## src/rtl/fifo_pop_stage_if.sv

```systemverilog
// Handshake bundle between the FIFO controller/memory, fifo_pop_stage and the downstream consumer.
// The master modport is the pop stage; the slave modport is the environment around it.
interface fifo_pop_stage_if #(
  parameter int unsigned WIDTH = 8
);
  logic             fifo_empty;
  logic             fifo_pop;
  logic [WIDTH-1:0] mem_rd_data;
  logic             out_valid;
  logic             out_ready;
  logic [WIDTH-1:0] out_data;

  modport master (
    input  fifo_empty,
    input  mem_rd_data,
    input  out_ready,
    output fifo_pop,
    output out_valid,
    output out_data
  );

  modport slave (
    output fifo_empty,
    output mem_rd_data,
    output out_ready,
    input  fifo_pop,
    input  out_valid,
    input  out_data
  );
endinterface

```

## src/rtl/fifo_pop_stage.sv

```systemverilog
// Pops the FIFO controller, tracks memory read latency and buffers returned words into a
// valid/ready stream. Optional synchronous flush input under `FIFO_POP_STAGE_FLUSH_EN.
module fifo_pop_stage #(
  parameter int unsigned WIDTH      = 8,
  parameter int unsigned RD_LATENCY = 1
) (
  input  logic             clk,
  input  logic             reset,
`ifdef FIFO_POP_STAGE_FLUSH_EN
  input  logic             flush,
`endif
  fifo_pop_stage_if.master bus
);

  localparam int unsigned BUF_DEPTH = RD_LATENCY + 1;
  localparam int unsigned OCC_W     = $clog2(BUF_DEPTH + 1);
  localparam int unsigned PTR_W     = $clog2(BUF_DEPTH);

  logic                  flush_w;
  logic                  deq;
  logic                  pop;
  logic                  wr_en;

  logic [OCC_W-1:0]      occ_q, occ_d;
  logic [OCC_W-1:0]      cnt_q, cnt_d;
  logic [RD_LATENCY-1:0] infl_q, infl_d;
  logic [PTR_W-1:0]      wr_ptr_q, wr_ptr_d;
  logic [PTR_W-1:0]      rd_ptr_q, rd_ptr_d;
  logic                  out_valid_q, out_valid_d;
  logic [WIDTH-1:0]      out_data_q, out_data_d;
  logic [WIDTH-1:0]      mem_q [BUF_DEPTH];

`ifdef FIFO_POP_STAGE_FLUSH_EN
  assign flush_w = flush;
`else
  assign flush_w = 1'b0;
`endif

  function automatic logic [PTR_W-1:0] ptr_inc(input logic [PTR_W-1:0] p);
    return (p == PTR_W'(BUF_DEPTH - 1)) ? '0 : p + PTR_W'(1);
  endfunction

  assign deq   = out_valid_q && bus.out_ready;
  assign wr_en = infl_q[RD_LATENCY-1];
  // occ already counts every in-flight word, so a return can never overrun the buffer.
  assign pop   = !reset && !flush_w && !bus.fifo_empty &&
                 ((occ_q < OCC_W'(BUF_DEPTH)) || deq);

  assign bus.fifo_pop  = pop;
  assign bus.out_valid = out_valid_q;
  assign bus.out_data  = out_data_q;

  always_comb begin
    occ_d       = occ_q + OCC_W'(pop) - OCC_W'(deq);
    infl_d      = (infl_q << 1) | RD_LATENCY'(pop);
    wr_ptr_d    = wr_en ? ptr_inc(wr_ptr_q) : wr_ptr_q;
    rd_ptr_d    = deq ? ptr_inc(rd_ptr_q) : rd_ptr_q;
    cnt_d       = cnt_q + OCC_W'(wr_en) - OCC_W'(deq);
    out_valid_d = (cnt_d != '0);
    out_data_d  = out_data_q;
    // The slot being written is the new head only when it becomes the sole buffered word.
    if (cnt_d != '0) begin
      out_data_d = (wr_en && (wr_ptr_q == rd_ptr_d)) ? bus.mem_rd_data : mem_q[rd_ptr_d];
    end
    if (flush_w) begin
      occ_d       = '0;
      infl_d      = '0;
      wr_ptr_d    = '0;
      rd_ptr_d    = '0;
      cnt_d       = '0;
      out_valid_d = 1'b0;
      out_data_d  = out_data_q;
    end
  end

  always_ff @(posedge clk) begin
    if (reset) begin
      occ_q       <= '0;
      cnt_q       <= '0;
      infl_q      <= '0;
      wr_ptr_q    <= '0;
      rd_ptr_q    <= '0;
      out_valid_q <= 1'b0;
      out_data_q  <= '0;
    end else begin
      occ_q       <= occ_d;
      cnt_q       <= cnt_d;
      infl_q      <= infl_d;
      wr_ptr_q    <= wr_ptr_d;
      rd_ptr_q    <= rd_ptr_d;
      out_valid_q <= out_valid_d;
      out_data_q  <= out_data_d;
    end
  end

  always_ff @(posedge clk) begin
    if (!reset && !flush_w && wr_en) begin
      mem_q[wr_ptr_q] <= bus.mem_rd_data;
    end
  end

endmodule

```

## src/flat_wrapper.sv

```systemverilog
// flat-port wrapper written by rule: the top's interface ports become plain ports
module fifo_pop_stage_flat 
#(
  parameter int unsigned WIDTH      = 8,
  parameter int unsigned RD_LATENCY = 1
)
  (clk, reset, bus_fifo_empty, bus_mem_rd_data, bus_out_ready, bus_fifo_pop, bus_out_valid, bus_out_data);
  fifo_pop_stage_if #(.WIDTH(WIDTH)) bus_i ();
  input  logic clk;
  input  logic reset;
  input wire logic [$bits(bus_i.fifo_empty)-1:0] bus_fifo_empty;
  input wire logic [$bits(bus_i.mem_rd_data)-1:0] bus_mem_rd_data;
  input wire logic [$bits(bus_i.out_ready)-1:0] bus_out_ready;
  output wire logic [$bits(bus_i.fifo_pop)-1:0] bus_fifo_pop;
  output wire logic [$bits(bus_i.out_valid)-1:0] bus_out_valid;
  output wire logic [$bits(bus_i.out_data)-1:0] bus_out_data;
  assign bus_i.fifo_empty = bus_fifo_empty;
  assign bus_i.mem_rd_data = bus_mem_rd_data;
  assign bus_i.out_ready = bus_out_ready;
  assign bus_fifo_pop = bus_i.fifo_pop;
  assign bus_out_valid = bus_i.out_valid;
  assign bus_out_data = bus_i.out_data;
  fifo_pop_stage #(.WIDTH(WIDTH), .RD_LATENCY(RD_LATENCY)) u_core (.clk(clk), .reset(reset), .bus(bus_i));
endmodule
```

## config.mk

```make
export PLATFORM = asap7
export DESIGN_NAME = fifo_pop_stage_flat
export DESIGN_NICKNAME = d
export VERILOG_FILES = /design/src/rtl/fifo_pop_stage_if.sv /design/src/rtl/fifo_pop_stage.sv /design/src/flat_wrapper.sv
export SDC_FILE = /design/constraint.sdc
export NUM_CORES = 1
export LEC_CHECK = 0
export BUFFER_PORTS_ARGS = -buffer_cell BUFx2_ASAP7_75t_R
export CELL_PAD_IN_SITES_DETAIL_PLACEMENT = 0
export CELL_PAD_IN_SITES_GLOBAL_PLACEMENT = 1
export CORE_MARGIN = 1.5
export CORE_UTILIZATION = 46
export CORNER = BC
export DETAILED_ROUTE_END_ITERATION = 10
export GPL_TIMING_DRIVEN = 0
export HOLD_SLACK_MARGIN = 2.0
export PLACE_DENSITY = 0.92
export SLEW_MARGIN = 15
export SYNTH_ARGS = -nofsm -noshare
export SYNTH_HDL_FRONTEND = slang
export SYNTH_SLANG_ARGS = --single-unit
```

## constraint.sdc

```tcl
# times in ps, capacitances in fF
create_clock -name clk -period 197 [get_ports clk]
set_input_delay 19.7 -clock clk [delete_from_list [all_inputs] [get_ports clk]]
set_output_delay 19.7 -clock clk [all_outputs]
set_load 10 [all_outputs]
```

# Word level (Yosys, flattened, before mapping)
# Memory sizes are Yosys's and may differ from the RTL's. A register that Yosys moved wholly into a read port is not among the register bits.
# Cells that the tools add are included.
# W data, S select, Z words.
# classes
mul	0
shift	0
reduce_logical	8
n_eq_ne	0
mux	5
addsub	6
div	0
order_cmp	1
bitwise_logic	0
# op_table
operator	count
$mux W1	5
$add A2 B1 Y2	2
$logic_and A1 B1 Y1	4
$sub A2 B1 Y2	2
$add A1 B1 Y1 const B	2
$logic_not A1 Y1	2
$lt A2 B2 Y1 const B	1
$reduce_bool A2 Y1	1
$logic_or A1 B1 Y1	1
# totals
mem_bits_ro	0
word_cells	27
memories	1
reg_bits	8
ramBits	16
out_inout_bits	10
input_bits	12
latchBits	0
# mem_list
memory	words	word_bits	read_ports	rd_clocked_by_memory_dff	write_ports	line_no	source
u_core.mem_q	2	8	1	1	1	fifo_pop_stage.sv:31	logic [WIDTH-1:0] mem_q [BUF_DEPTH];

# Longest topological paths before layout
# Gate-level depths: netlist (run 1).
# logic_depth
ltp_word	5
ltp_mapped	9

# Least setup slack after synthesis (run 1)
# Ideal clock, no wire load.
# synth_path
path_type	register to register
start	register u_core.out_valid_q (netlist: u_core.bus.out_valid)
end	register u_core.out_data_q[2] (netlist: u_core.bus.out_data[2]), read port of u_core.mem_q
n_path_buf	0
slack_ps	-7.2
arrival_time_ps	190.4
path_stages_with_launch	7
setup_time_ps	13.7
cell_sequence	DFFHQNx1 -> INVx4 -> AND2x4 -> OR4x1 -> OA211x2 -> OA211x2 -> AOI211x1
# synth_between
elab_chain_len	3
elab_cells_between_ends	4
# synth_lines
element	line_no	source
from (decl)	fifo_pop_stage.sv:29	logic out_valid_q, out_valid_d;
from (signal assigned)	fifo_pop_stage.sv:91	out_valid_q <= out_valid_d;
$logic_and A1 B1 Y1 (*)	fifo_pop_stage.sv:43	assign deq = out_valid_q && bus.out_ready;
$sub A2 B1 Y2	fifo_pop_stage.sv:58	cnt_d = cnt_q + OCC_W'(wr_en) - OCC_W'(deq);
$reduce_bool A2 Y1	fifo_pop_stage.sv:62	if (cnt_d != '0) begin
to (decl)	fifo_pop_stage.sv:30	logic [WIDTH-1:0] out_data_q, out_data_d;
# Mark *: on every way between the ends. The rest lies on a longest branch, timed or not.
# A chain may end at the register's enable or synchronous reset.

# Worst setup path in the final report (run 1)
# layout_path
start	register u_core.out_valid_q (netlist: u_core.bus.out_valid)
end	register u_core.out_data_q[1] (netlist: u_core.bus.out_data[1]), read port of u_core.mem_q
# Same word-level chain as after synthesis.

==> results of run 1 <==
-- metal layers --
metal | routed length, um | up-vias | global-route usage (%)
M7 | 0 | - | 0
M6 | 0 | 0 | 0
M5 | 13 | 0 | 1.73
M4 | 41 | 16 | 2.24
M3 | 228 | 92 | 11.8
M2 | 154 | 862 | 10.4
M1 | - | 650 | -
-- flip-flops by register name, summed over array words and instances (netlist names) --
name	flops
u_core.infl_q	1
u_core.occ_q	2
u_core.wr_ptr_q	1
u_core.mem_q	16
u_core.bus.out_data	8
u_core.bus.out_valid	1
u_core.rd_ptr_q	1
u_core.cnt_q	2
-- area by class of cell --
| type | instances | area, um^2 | area share [%] |
|---|---|---|---|
| Sequential cell | 32 | 9.35 | 33.7 |
| Tap cell | 50 | 1.46 | 5.25 |
| Inverter | 25 | 1.15 | 4.15 |
| Clock buffer | 7 | 0.671 | 2.42 |
| Clock inverter | 1 | 0.0729 | 0.263 |
| Timing Repair Buffer | 39 | 2.99 | 10.8 |
| Buffer | 6 | 0.802 | 2.89 |
| Multi-Input combinational cell | 102 | 11.3 | 40.6 |
-- cell usage after synthesis (2+ instances only) --
master	n	share of area, %
AND2x2	6	2.3
AND3x1	11	4.3
AO21x1	18	7.0
AOI211x1	8	6.2
AOI21x1	9	4.7
BUFx2	2	0.65
BUFx6f	2	1.3
DFFHQNx1	32	41
INVx1	23	4.5
NAND2x1	2	0.78
NOR2x1	16	6.2
OA211x2	13	6.7
OA21x2	2	0.91
OAI21x1	2	1.0
XNOR2x2	4	2.8
-- stage by stage --
| step | instances | hold WS [ps] | cell area, um^2 | utilization [%] |
|---|---|---|---|---|
| final | 262 | 5.98 | 27.7 | 59.0 |
| after floorplan | 165 | 23.3 | 22.5 | - |
| after global placement | 236 | 37.6 | 25.5 | 54.3 |
| after detailed placement | 236 | 37.8 | 25.5 | 54.3 |
| after CTS | 257 | 5.14 | 27.3 | 58.1 |
| after global routing | 262 | 5.52 | 27.7 | 59.0 |
-- worst paths after layout --
check	endpoint	cells past startpoint	slack, ps	from
max	u_core.bus.out_data[1]	6	-0.05	u_core.bus.out_valid
min reg2reg	u_core.bus.out_data[7]	1	41	u_core.bus.out_data[7]
max reg2reg	u_core.bus.out_data[1]	6	-0.05	u_core.bus.out_valid
min	u_core.bus.out_data[5]	3	6	reset
-- power groups by stage --
stage | Sequential, mW | Clock (mW) | Combinational, mW
floorplan | 0.466 | 0 | 0.418
global placement | 0.470 | 0 | 0.480
detailed placement | 0.472 | 0 | 0.486
CTS | 0.461 | 0.166 | 0.510
global route | 0.466 | 0.171 | 0.540
finish | 0.461 | 0.165 | 0.522
-- what timing repair did --
item                                    CTS  global route
setup buffers                             5             5
hold endpoints to repair                 16             0
resized for setup                         1             0
cloned                                    1             0
pin swaps                                 6            11
endpoints found under the setup margin    8             8
hold buffers                              8             0
-- kinds of logic after synthesis --
family / count (synthesis) / synth area share, %
buffers and inverters: 32 / 9.13
flip-flops: 32 / 41.4
XOR/XNOR: 5 / 3.56
AO/OA/AOI/OAI: 52 / 26.5
AND/OR/NAND/NOR: 44 / 19.4
-- worst max-delay path: stages, from the launching register on --
cell,delay (ps)
DFFHQNx2,54
INVx4,7
AND2x4,16
OR4x1,28
OA211x2,36
OA211x2,29
AOI211x1,11
==> reports/qor.csv, run 1 <==
metric;value;unit
wirelength;437;um
fin_crit;197;ps
min_path_type;input port to flop;
cts_sinks;32;
h-tree-depth;2;
grt-ovfl-total;0;
n_antenna_cell;0;
seq_power_share;40.2;%
fin_worst_skew;3.26;ps
port_buffers;21;
yosysWarnings;1;
fmax;5070;MHz
cts_made_buffers;5;
p_sw_share;37.3;%
clock_latency;38;ps
crit_type;flop to flop;
synth.avg_cell_area;0.137;um^2
yosysUniqueCellTypes;30;
tns;-0.0517;ps
rsz0062_at_grt;true;
routed_via_density;6.18;
critPathCaptureType;flop;
fp.coreArea;47.0;um^2
seq_area_frac_synth;41.4;%
synth_nets;177;
die_y;10.0;um
final_common_cell;BUFx2;
combinationalPowerShare;45.5;%
place.detailed.hpwl;298;um
clk_pin_slew;23;ps
ys_ff_latch;32;
nets;223;
final_layout_size_suffix_gt1_share;42.5;%
violations;setup timing;
fin_crit_sh;100;%
drv_slew;0;
clk_path_buf_depth;2;
n_fill_cell;245;
synthArstFlopShare;0;%
clk_root_buffer_cell;BUFx2;
wl_per_cell;1.67;um
timing.critical_path.required;222;ps
drv_cap;0;
num_io_pins;22;
slew_headroom;78.1;%
gr-usage-all-layers;5.45;%
grt_pass1_vias;1576;
finalHoldViolCount;0;
start_util;47.9;%
finalWorstSetupSlack;-0.0517;ps
vias;1620;
ir_drop;6.73;mV
die_w;10.0;um
leakage;16.3;nW
drtPass1Iterations;4;
clkPwrFrac;14.4;%
p_switching;428;uW
setup_viol;1;
finalPower;1.15;mW
drt_iter0_markers;16;
arrival;222;ps
power_density;41400;nW/um^2
area_growth;23.2;%
fp-row-count;25;
p_int;720;uW
pre_cts_ws;-1.66;ps
path_max_fanout;5;
ys.flop_type;DFFHQNx1;
syn_area;22.5;um^2
cp-start-kind;flop;
layout_common_cells;BUFx2, DFFHQNx1, INVx1, AO21x1, NOR2x1;
gp_congestion;0.491;
synthCells;165;
tightest_slew;70.0;ps
dieArea;99.9;um^2
grt_pass1_wl;695;um
grt_max_degree;18;
outcome;complete, but fails checks;
post-route-drc-count;0;
postRouteAntennaNets;0;
cts_tree;done;
Note: power is estimated with default switching activity, not from simulation.
==> run 2: changes to the inputs <==
--- a/config.mk
+++ b/config.mk
@@ -14,7 +14,7 @@
 export DETAILED_ROUTE_END_ITERATION = 10
 export GPL_TIMING_DRIVEN = 0
 export HOLD_SLACK_MARGIN = 2.0
-export PLACE_DENSITY = 0.92
+export PLACE_DENSITY = 0.88
 export SLEW_MARGIN = 15
 export SYNTH_ARGS = -nofsm -noshare
 export SYNTH_HDL_FRONTEND = slang
==> reports/qor.csv, run 2 (synthesized netlist as in run 1, its figures left out) <==
metric;value;unit;change
die_y;10.0;um;unchanged
start_util;47.9;%;unchanged
largest-register;u_core.mem_q;;
fp.coreArea;47.0;um^2;unchanged
gp_congestion;0.487;;-0.77%
rrSetupSlack;3;ps;+3 ps
path_max_fanout;8;;+3
wl_m4;22;um;-46%
cts_made_buffers;5;;unchanged
n_fill_cell;250;;+2.0%
fin_worst_skew;3.20;ps;-0.0669 ps
m4_usage;2.12;%;-0.12 points
fp-row-count;25;;unchanged
finalHoldViolCount;0;;unchanged
critPathMostFrequentCell;OA211x2;;
tns;0;ps;+0.0517 ps
num_io_pins;22;;unchanged
post_dp_cell_area;25.5;um^2;unchanged
finalWorstSetupSlack;2.56;ps;+2.61 ps
setup_viol;0;;-1
power_density;41100;nW/um^2;-0.67%
post-route-drc-count;0;;unchanged
n_antenna_cell;0;;unchanged
vias;1550;;-4.3%
grt_max_degree;18;;unchanged
path_cells;INVx4 -> AND2x4 -> OR4x1 -> OA211x2 -> OA211x2 -> AOI211x1;;
max_stage_delay;54;ps;about the same
finalPower;1.13;mW;-1.6%
r2r-end;u_core.bus.out_data[6];;
hold_path_end;u_core.bus.out_data[1];;
die_w;10.0;um;unchanged
drv_slew;0;;unchanged
critPathCaptureType;flop;;
rsz0062_at_grt;true;;
wirelength;407;um;-6.9%
finalInstanceArea;27.5;um^2;-0.89%
grt.busiest_layer;M2;;
pre_cts_ws;-3.25;ps;-1.59 ps
cts_tree;done;;
h-tree-depth;2;;unchanged
clk_root_buffer_cell;BUFx2;;
largest_register_ffs;16;;unchanged
place.detailed.hpwl;293;um;-1.5%
wl_m2;161;um;+4.5%
min_path_type;input port to flop;;
postRouteAntennaNets;0;;unchanged
layout_common_cells;BUFx2, DFFHQNx1, INVx1, AO21x1, NOR2x1;;
arrival;220;ps;-2 ps
final_cells;258;;-1.5%
gr-usage-all-layers;5.25;%;-0.21 points
grt_pass1_wl;665;um;-4.3%
grt_util_m2;10.8;%;+0.41 points
drtPass1Iterations;3;;-1
area_growth;22.1;%;
drt_iter0_markers;16;;unchanged
final_layout_size_suffix_gt1_share;41.3;%;-1.1 points
tightest_slew;63.5;ps;-6.48 ps
clk_pin_slew;24;ps;about the same
cp-start-kind;flop;;
outcome;finished clean;;
reg2reg_depth;6;;unchanged
hold_path_startpoint;reset;;
ir_drop;5.97;mV;-11%
port_buffers;21;;unchanged
m3_length;205;um;-10%
dp_cells;236;;unchanged
wl_per_cell;1.58;um;-5.4%
clk_path_buf_depth;2;;unchanged
rr_startpoint;u_core.bus.out_valid;;
routed_via_density;6.01;;-2.8%
hold_depth;3;;unchanged
slew_headroom;80.2;%;+2.0 points
fin_crit;194;ps;-2.61 ps
fin_crit_sh;98.7;%;-1.3 points
timing.critical_path.required;223;ps;about the same
drv_cap;0;;unchanged
nets;219;;-1.8%
crit_type;flop to flop;;
grt_pass1_vias;1503;;-4.6%
dieArea;99.9;um^2;unchanged
grt-ovfl-total;0;;unchanged
leakage;16.1;nW;-1.1%
clock_latency;38;ps;about the same
final_common_cell;BUFx2;;
fmax;5140;MHz;+1.3%
slowest_stage;DFFHQNx2;;
grt_use_m3;10.4;%;-1.4 points
cts_sinks;32;;unchanged
run 2: cell count changes in the layout (fill, tap and decap cells not counted), sizes merged:
cell,change
BUF,-4
run 2: through the flow:
| step | hold WS, ps | util, % |
|---|---|---|
| 3_5_place_dp | 37.8 | 54.3 |
| 6_report | 5.34 | 58.5 |
| 2_1_floorplan | 23.3 | - |
| 3_3_place_gp | 37.7 | 54.3 |
| 4_1_cts | 4.65 | 57.7 |
| 5_1_grt | 4.51 | 58.5 |
run 2: final cells by class:
class | count | area [um^2] | area share (%)
Timing Repair Buffer | 35 | 2.70 | 9.81
Clock buffer | 7 | 0.671 | 2.44
Multi-Input combinational cell | 102 | 11.3 | 40.9
Sequential cell | 32 | 9.35 | 34.0
Inverter | 25 | 1.15 | 4.19
Clock inverter | 1 | 0.0729 | 0.265
Tap cell | 50 | 1.46 | 5.30
Buffer | 6 | 0.846 | 3.08
run 2: worst max-delay path by stage:
| stage | to | startpoint | slack (ps) | cells after the start |
|---|---|---|---|---|
| after floorplan | u_core.bus.out_data[0] | u_core.bus.out_valid | -1 | 6 |
| after global placement | u_core.bus.out_data[6] | u_core.infl_q | -2 | 8 |
| after detailed placement | u_core.bus.out_data[6] | u_core.infl_q | -3 | 8 |
| after CTS | u_core.bus.out_data[6] | u_core.bus.out_valid | 0.3 | 6 |
| after global routing | u_core.bus.out_data[6] | u_core.bus.out_valid | -2 | 6 |
| final | u_core.bus.out_data[6] | u_core.bus.out_valid | 3 | 6 |
run 2: timing repair:
item	4_1_cts	5_1_grt
setup buffers	2	4
resized for setup	2	1
pin swaps	3	8
endpoints found under the hold margin	16	0
cloned	1	0
hold buffers	8	0
endpoints found under the setup margin	8	8
run 2: where the power goes:
group	switching [mW]	internal [mW]	total, mW
Combinational	0.275	0.231	0.506
Clock	0.0875	0.0774	0.165
Sequential	0.0576	0.402	0.460
Total	0.420	0.711	1.13
run 2: metal layers:
metal | up-vias | share of wire, %
M1 | 642 | -
M2 | 813 | 40
M3 | 70 | 50
M4 | 25 | 5.4
M5 | 0 | 4.4
M6 | 0 | 0
M7 | - | 0
run 2: critical path: cells and delay by family, from the launching register on:
kind,cells,cell delay (ps)
compound gates,3,74
flops,1,54
simple gates,2,46
buf+inv,1,7
==> run 3: changes to the inputs <==
--- a/config.mk
+++ b/config.mk
@@ -9,12 +9,12 @@
 export CELL_PAD_IN_SITES_DETAIL_PLACEMENT = 0
 export CELL_PAD_IN_SITES_GLOBAL_PLACEMENT = 1
 export CORE_MARGIN = 1.5
-export CORE_UTILIZATION = 46
+export CORE_UTILIZATION = 30
 export CORNER = BC
 export DETAILED_ROUTE_END_ITERATION = 10
 export GPL_TIMING_DRIVEN = 0
 export HOLD_SLACK_MARGIN = 2.0
-export PLACE_DENSITY = 0.88
+export PLACE_DENSITY = 0.64
 export SLEW_MARGIN = 15
 export SYNTH_ARGS = -nofsm -noshare
 export SYNTH_HDL_FRONTEND = slang
==> reports/qor.csv, run 3 (synthesized netlist as in run 1, its figures left out) <==
metric;value;unit;change
grt_pass1_wl;702;um;+5.6%
ir_drop;5.14;mV;-14%
gp_congestion;0.491;;+0.70%
largest-register;u_core.mem_q;;
rr_startpoint;u_core.bus.out_valid;;
fp.coreArea;72.3;um^2;+54%
rrSetupSlack;1;ps;-2 ps
finalHoldViolCount;0;;unchanged
path_max_fanout;5;;-3
postRouteAntennaNets;0;;unchanged
finalInstanceArea;28.1;um^2;+2.0%
hold_path_startpoint;reset;;
final_common_cell;BUFx2;;
n_antenna_cell;0;;unchanged
clock_latency;38;ps;about the same
final_layout_size_suffix_gt1_share;41.6;%;+0.28 points
critPathCaptureType;flop;;
fin_crit;196;ps;+1.60 ps
cts_tree;done;;
fin_worst_skew;4.21;ps;+1.01 ps
vias;1514;;-2.3%
crit_type;flop to flop;;
finalPower;1.14;mW;+0.63%
post-route-drc-count;0;;unchanged
n_fill_cell;407;;+63%
clk_path_buf_depth;2;;unchanged
grt-ovfl-total;0;;unchanged
drt_iter0_markers;20;;+4
grt_max_degree;18;;unchanged
drv_cap;0;;unchanged
layout_common_cells;BUFx2, DFFHQNx1, INVx1, AO21x1, NOR2x1;;
rsz0062_at_grt;true;;
num_io_pins;22;;unchanged
clk_root_buffer_cell;BUFx2;;
timing.critical_path.required;222;ps;about the same
r2r-end;u_core.bus.out_data[3];;
fin_crit_sh;99.5;%;+0.81 points
outcome;finished clean;;
whs;4.42;ps;-0.921 ps
cts_sinks;32;;unchanged
place.detailed.hpwl;291;um;-0.78%
leakage;16.3;nW;+1.6%
cp-start-kind;flop;;
cts_made_buffers;5;;unchanged
arrival;221;ps;about the same
wl_per_cell;1.56;um;-1.3%
dieArea;136;um^2;+36%
pre_cts_ws;-4.45;ps;-1.20 ps
fin_util;38.8;%;-20 points
slew_headroom;79.3;%;-0.90 points
setup_viol;0;;unchanged
drv_slew;0;;unchanged
tightest_slew;66.4;ps;+2.89 ps
nets;220;;+0.46%
h-tree-depth;2;;unchanged
wirelength;422;um;+3.7%
hold_path_end;u_core.bus.out_data[5];;
grt_pass1_vias;1525;;+1.5%
die_y;11.7;um;+17%
hold_depth;3;;unchanged
fp-row-count;31;;+24%
reg2reg_depth;6;;unchanged
clk_pin_slew;25;ps;about the same
start_util;31.1;%;-17 points
routed_via_density;5.59;;-7.0%
finalWorstSetupSlack;0.965;ps;-1.60 ps
post_dp_cell_area;25.9;um^2;+1.4%
area_growth;24.5;%;
drtPass1Iterations;3;;unchanged
power_density;40600;nW/um^2;-1.4%
die_w;11.7;um;+17%
min_path_type;input port to flop;;
largest_register_ffs;16;;unchanged
port_buffers;21;;unchanged
gr-usage-all-layers;4.03;%;-1.2 points
fmax;5100;MHz;-0.81%
## run 3: what timing repair did
action	4_1_cts	5_1_grt
setup endpoints to repair	8	8
cloned	1	0
endpoints found under the hold margin	16	0
hold buffers	8	0
pin swaps	7	6
setup buffers	4	3
gates resized for setup	3	1
## run 3: where the power goes
group | internal (mW) | switching [mW] | leakage, nW
combinational | 0.239 | 0.275 | 10.7
sequential | 0.403 | 0.0564 | 5.09
clock | 0.0774 | 0.0875 | 0.538
total | 0.719 | 0.419 | 16.3
## run 3: per-stage QoR
step,setup TNS [ps],instances
5_1_grt,-23.3,271
4_1_cts,0,268
3_5_place_dp,-32.9,248
3_3_place_gp,-32.1,248
2_1_floorplan,-9.76,165
6_report,0,271
## run 3: metal layers
layer	wire length [um]	track usage, %
M2	192	9.15
M3	194	7.54
M4	22	1.76
M5	12	1.18
M6	0	0
M7	0	0
## run 3: worst max path at each step
stage / end / startpoint / slack [ps] / cells after the start
6_report: u_core.bus.out_data[3] / u_core.bus.out_valid / 1 / 6
5_1_grt: u_core.bus.out_data[7] / u_core.bus.out_valid / -6 / 6
4_1_cts: u_core.bus.out_data[2] / u_core.bus.out_valid / 0.5 / 5
3_5_place_dp: u_core.bus.out_data[1] / u_core.infl_q / -4 / 8
3_3_place_gp: u_core.bus.out_data[1] / u_core.infl_q / -4 / 8
2_1_floorplan: u_core.bus.out_data[0] / u_core.bus.out_valid / -1 / 6
## run 3: layout make-up
type                            instances  area, um^2  share of cell area (%)
Sequential cell                        32        9.35                    33.3
Clock inverter                          1      0.0729                   0.260
Inverter                               25        1.15                    4.11
Clock buffer                            7       0.671                    2.39
Buffer                                  6       0.904                    3.22
Multi-Input combinational cell        102        11.3                    40.1
Tap cell                               62        1.81                    6.44
Timing Repair Buffer                   36        2.84                    10.1
## run 3: critical path, stage by stage, from the launching register on
cell      delay [ps]
DFFHQNx2          54
INVx4              7
AND2x4            16
OR4x1             29
OA211x2           33
OA211x2           31
AOI211x1          10
